<file path="src/rtl/multi_mac_stream.sv">
// multi_mac_stream: N-channel streaming signed dot-product engine with shared B operand and valid/ready framing
module multi_mac_stream #(
  parameter int N       = 5,
  parameter int WIDTH   = 16,
  parameter int K_MAX   = 16,
  parameter int KW      = $clog2(K_MAX),
  parameter int M_WIDTH = 2*WIDTH+KW
) (
  input  logic                 clk,
  input  logic                 rst,
  input  logic [KW-1:0]        len,
  input  logic                 in_valid,
  output logic                 in_ready,
  input  logic [N*WIDTH-1:0]   A,
  input  logic [WIDTH-1:0]     B,
  output logic                 out_valid,
  input  logic                 out_ready,
  output logic [N*M_WIDTH-1:0] C,
  output logic                 busy
);
  typedef enum logic [1:0] {IDLE, ACCUM, DRAIN, HOLD} state_t;
  state_t state_q, state_d;
  logic [KW:0] len_q, len_d, cnt_q, cnt_d, eff;
  logic [N*2*WIDTH-1:0] prod_q, prod_d;
  logic [N*M_WIDTH-1:0] acc_q, acc_d, c_q, c_d;
  logic pv_q, pv_d, pf_q, pf_d, ov_q, ov_d, accept;
  assign in_ready  = !rst && (state_q == IDLE || state_q == ACCUM);
  assign accept    = in_valid && in_ready;
  assign busy      = state_q != IDLE;
  assign out_valid = ov_q;
  assign C         = c_q;
  assign eff       = len == '0 ? (KW+1)'(K_MAX) : {1'b0, len};
  assign pv_d      = accept;
  assign pf_d      = accept && state_q == IDLE;
  for (genvar i = 0; i < N; i++) begin : g_ch
    logic [2*WIDTH-1:0] p;
    logic [M_WIDTH-1:0] e, a;
    assign p = $signed({{WIDTH{A[WIDTH*i+WIDTH-1]}}, A[WIDTH*i +: WIDTH]}) * $signed({{WIDTH{B[WIDTH-1]}}, B});
    assign prod_d[2*WIDTH*i +: 2*WIDTH] = p;
    assign e = {{(M_WIDTH-2*WIDTH){prod_q[2*WIDTH*(i+1)-1]}}, prod_q[2*WIDTH*i +: 2*WIDTH]};
    assign a = acc_q[M_WIDTH*i +: M_WIDTH];
    assign acc_d[M_WIDTH*i +: M_WIDTH] = pv_q ? (pf_q ? e : a + e) : a;
  end
  always_comb begin
    state_d = state_q;
    len_d   = len_q;
    cnt_d   = cnt_q;
    c_d     = c_q;
    ov_d    = ov_q;
    case (state_q)
      IDLE: if (accept) begin
        len_d   = eff;
        cnt_d   = (KW+1)'(1);
        state_d = eff == (KW+1)'(1) ? DRAIN : ACCUM;
      end
      ACCUM: if (accept) begin
        cnt_d   = cnt_q + 1'b1;
        state_d = cnt_d == len_q ? DRAIN : ACCUM;
      end
      DRAIN: if (!pv_q) begin
        c_d     = acc_q;
        ov_d    = 1'b1;
        state_d = HOLD;
      end
      default: if (out_ready) begin
        ov_d    = 1'b0;
        state_d = IDLE;
      end
    endcase
  end
  always_ff @(posedge clk) begin
    if (rst) begin
      state_q <= IDLE;
      len_q   <= '0;
      cnt_q   <= '0;
      prod_q  <= '0;
      acc_q   <= '0;
      c_q     <= '0;
      pv_q    <= 1'b0;
      pf_q    <= 1'b0;
      ov_q    <= 1'b0;
    end else begin
      state_q <= state_d;
      len_q   <= len_d;
      cnt_q   <= cnt_d;
      prod_q  <= prod_d;
      acc_q   <= acc_d;
      c_q     <= c_d;
      pv_q    <= pv_d;
      pf_q    <= pf_d;
      ov_q    <= ov_d;
    end
  end
endmodule

</file>
<file path="config.mk">
export PLATFORM = ihp-sg13g2
export DESIGN_NAME = multi_mac_stream
export DESIGN_NICKNAME = d
export VERILOG_FILES = /design/src/rtl/multi_mac_stream.sv
export SDC_FILE = /design/constraint.sdc
export NUM_CORES = 2
export LEC_CHECK = 0
export BUFFER_PORTS_ARGS = -buffer_cell sg13g2_buf_2
export CAP_MARGIN = 20
export CORE_MARGIN = 22
export CORE_UTILIZATION = 40
export DETAILED_ROUTE_END_ITERATION = 10
export SKIP_CTS_REPAIR_TIMING = 1
export SLEW_MARGIN = 20
export SYNTH_ARGS = -nofsm -noshare
export SYNTH_HDL_FRONTEND = slang
export SYNTH_SLANG_ARGS = --single-unit
</file>
<file path="constraint.sdc">
create_clock -name clk -period 5.69 [get_ports clk]
set_clock_uncertainty 0.1 [all_clocks]
set_input_delay 1.138 -clock clk [delete_from_list [all_inputs] [get_ports clk]]
set_output_delay 1.138 -clock clk [all_outputs]
set_load 0.01 [all_outputs]
</file>
==> summary.md <==
| Metric | Value |
|---|---|
| Global placer's final weighted congestion | `0.5195` |
| Nature of the critical path startpoint | `input pin` |
| Share of final-layout standard cells stronger than drive strength 1 | `roughly 5.7%` |
| First-pass GRT wire length | `between 600000 and 700000 um` |
| Global router's overall resource usage | `roughly 11%` |
| Core area | `about 0.44 mm^2` |
| Number of CTS-inserted buffers | `84` |
| Total Routed Length | `457800 um` |
| Worst Setup Path Type | `input pin to register` |
| Startpoint of the lowest-slack register-to-register path | `acc_q[109]` |
| Total Negative Setup Slacks | `0 ns` |
| DRC viols | `0` |
| Start point of the worst hold path | `C[23]` |
| Count of yosys warnings during synthesis | `1` |
| Post-DR wirelength/cell | `~24 um` |
| Vias per std cell | `5.735` |
| Worst skew pair latency | `about 0.36 ns` |
| Critical path fanouts, max | `8` |
| Boundary pin count | `between 200 and 300` |
| Count of buffers inserted at the top-level ports | `286` |
| Row count | `176` |
| Max H-tree Level | `4` |
| Largest voltage drop on the vdd net | `between 0.03 and 0.04 V` |
| Die boundary height | `between 700 and 800 um` |
| Signed area change from the synthesized netlist to the final layout | `13.88%` |
| Vias in the first global route | `102413` |
| Maximum clock insertion buffer count | `3` |
| Fin nets | `19053` |
| Highest-delay cell along the critical path | `a221oi_1` |
| Most common cell after layout, fill and taps aside | `buf_1` |
| Count of unique library cells instantiated by Yosys | `42` |
| Worst Path Arrival | `5.67 ns` |
| Achievable Freq | `180.8 MHz` |
| Via count | `108764` |
| Final hold violation count | `0` |
| Minimum setup slack in the final design | `approximately 0.16 ns` |
| Hold depth | `2` |
| Fin crit period | `5.531 ns` |
| Headroom to the max-slew limit | `61.98%` |
| Violations in the final reports | `max-fanout violations` |
| Sum of net half-perimeters after detailed placement | `394100 um` |
| Max Cap Viol | `0` |
| WL Metal4 | `27570 um` |
| Transition time at the pin with the least slew margin | `0.9532 ns` |
| Synthesized flop and latch total | `535` |
| Router iterations before antenna repair | `7` |
| Number of slew-limit violations in the final report | `0` |
| Number of endpoints failing setup at the final stage | `0` |
| Effective utilization at floorplan | `40.15%` |
| Crit path from | `B[7]` |
| Tap cells | `0` |
| 1st-iter DRT viols | `~6300` |
| Metal2 wire length | `213200 um` |
| Crit share post-route | `97.21%` |
| Final antenna-violating net count | `0` |
| CTS Root Cell | `buf_16` |
| Clock transition at the registers of the reported paths | `roughly 0.020 ns` |
| Endpoint of the worst-slack reg-to-reg timing path | `acc_q[142]` |
| Hold Path End | `C[23]` |
| Maximum number of pins on one net before global-route repair | `17` |
| Pleak | `15.83 uW` |
| Outcome | `finished, violations left` |
| Residual overflow from global routing | `0` |
| Delay-heaviest family, CP | `compound AO/OA/AOI/OAI gates` |
| Pwr per Cell Area | `around 250 mW/mm^2` |
| Top library cells by usage in the layout, fill and taps aside | `3486 x buf_1, 2658 x nand2_1, 1994 x xnor2_1` |
| R2r setup slk | `0.51 ns` |
| Max-fanout violation count | `1` |
| Area of the die | `0.5063 mm^2` |
| Post-Place Setup Slack | `-0.3880 ns` |
| Number of clock sinks | `535` |
| Sequential-to-total area share from yosys stat | `14.71%` |
| Width of the die | `about 710 um` |
| Number of buffer and inverter instances along the worst setup path | `5` |
| TritonCTS clock tree | `built` |
| Post-synthesis average cell area | `11.15 um^2` |
| Worst min-delay path class | `register to register` |
| Number of instances in the synthesized netlist | `around 16000` |
| Commonest register cell after synthesis | `dfrbpq_1` |
| Fill cells | `28536` |
| Cell area after synthesis | `around 0.18 mm^2` |
| Type of destination of the critical path | `register` |
| Count of cells along the worst register-to-register path | `31` |
| CP max stage delay | `between 0.2 and 0.25 ns` |
| Metal3 wirelength from detailed routing | `216200 um` |
| Unrepaired setup endpoints after global routing | `true` |
| Antenna violations before repair | `9` |
| Required time of the critical path | `between 5 and 6 ns` |
## metal layers
metal / share of wire (%) / GRT usage, %
Metal5: 0.18 / 0.02983
Metal2: 47 / 25.32
Metal4: 6.0 / 0.4571
Metal3: 47 / 19.64
## cells by family after synthesis
| group | after synthesis | share of synthesized area [%] |
|---|---|---|
| simple gates | 6361 | 29.02 |
| compound gates | 3698 | 20.32 |
| xor+xnor | 2649 | 21.57 |
| buf+inv | 2541 | 12.30 |
| flops | 535 | 14.71 |
| mux | 204 | 2.077 |
| other cells | 1 | 0.004072 |
## per-stage QoR
step           utilization (%)  power, uW  instances  hold WS (ns)  cell area (um^2)
6_report                 45.73      50990      18966        0.1940            203000
5_1_grt                  45.72      55740      18961        0.2074            202900
4_1_cts                  45.45      50800      18870        0.1976            201700
3_5_place_dp             44.45      46950      18772        0.1898            197300
3_3_place_gp             44.45      46370      18771        0.1867            197300
2_1_floorplan                -      31260      16523        0.1811            182100
## registers in the layout, indices dropped and copies added, names as in the netlist
name and count:
C 180, acc_q 180, prod_q 160, cnt_q 5, len_q 5, state_q 2, out_valid 1, pf_q 1
pv_q 1
## where the power goes
group	switching (uW)	internal [uW]
Clock	1260	2470
Sequential	558	6400
Combinational	22300	18000
## worst register-to-register path: cells and delay by family, from the launching register on
family,cells,stage delay (ns)
simple gates,11,1.48
flops,1,0.23
mux,1,0.14
compound gates,18,2.96
buf+inv,1,0.15
## worst max path at each step
stage	end	slack, ns	depth (start not counted)
floorplan	prod_q[159]	0.13	42
global placement	prod_q[95]	-0.29	35
detailed placement	prod_q[127]	-0.39	35
CTS	prod_q[127]	0.07	35
global route	prod_q[95]	-0.08	37
finish	prod_q[95]	0.16	36
## layout make-up
type	count	area [um^2]	share of cell area, %
diodes	5	27.22	0.01341
flip-flops and latches	535	26210	12.91
repair buffers	4339	35240	17.36
clock buffers	97	4400	2.168
multi-input cells	12912	130200	64.17
inverters	542	2954	1.455
clock inverters	1	5.443	0.002682
tie cells	535	3883	1.913
## cells in the mapped netlist (204+ instances only)
master    count  area [um^2]
buf_1      1370         9943
nor2b_1     211         1914
a21o_1      276         3505
nand2b_1    322         2921
and2_1      521         4727
o21ai_1    1704        15460
nor2_1     1372         9957
nor3_1      204         1851
a21oi_1    1131        10260
xnor2_1    1994        28940
xor2_1      655         9507
a22oi_1     419         4546
inv_1       541         2945
nand3_1     260         2359
nand2_1    2665        19340
mux2_1      204         3701
buf_2       334         3030
dfrbpq_1    535        26210
or2_1       374         3393
Note: power is estimated with default switching activity, not from simulation.
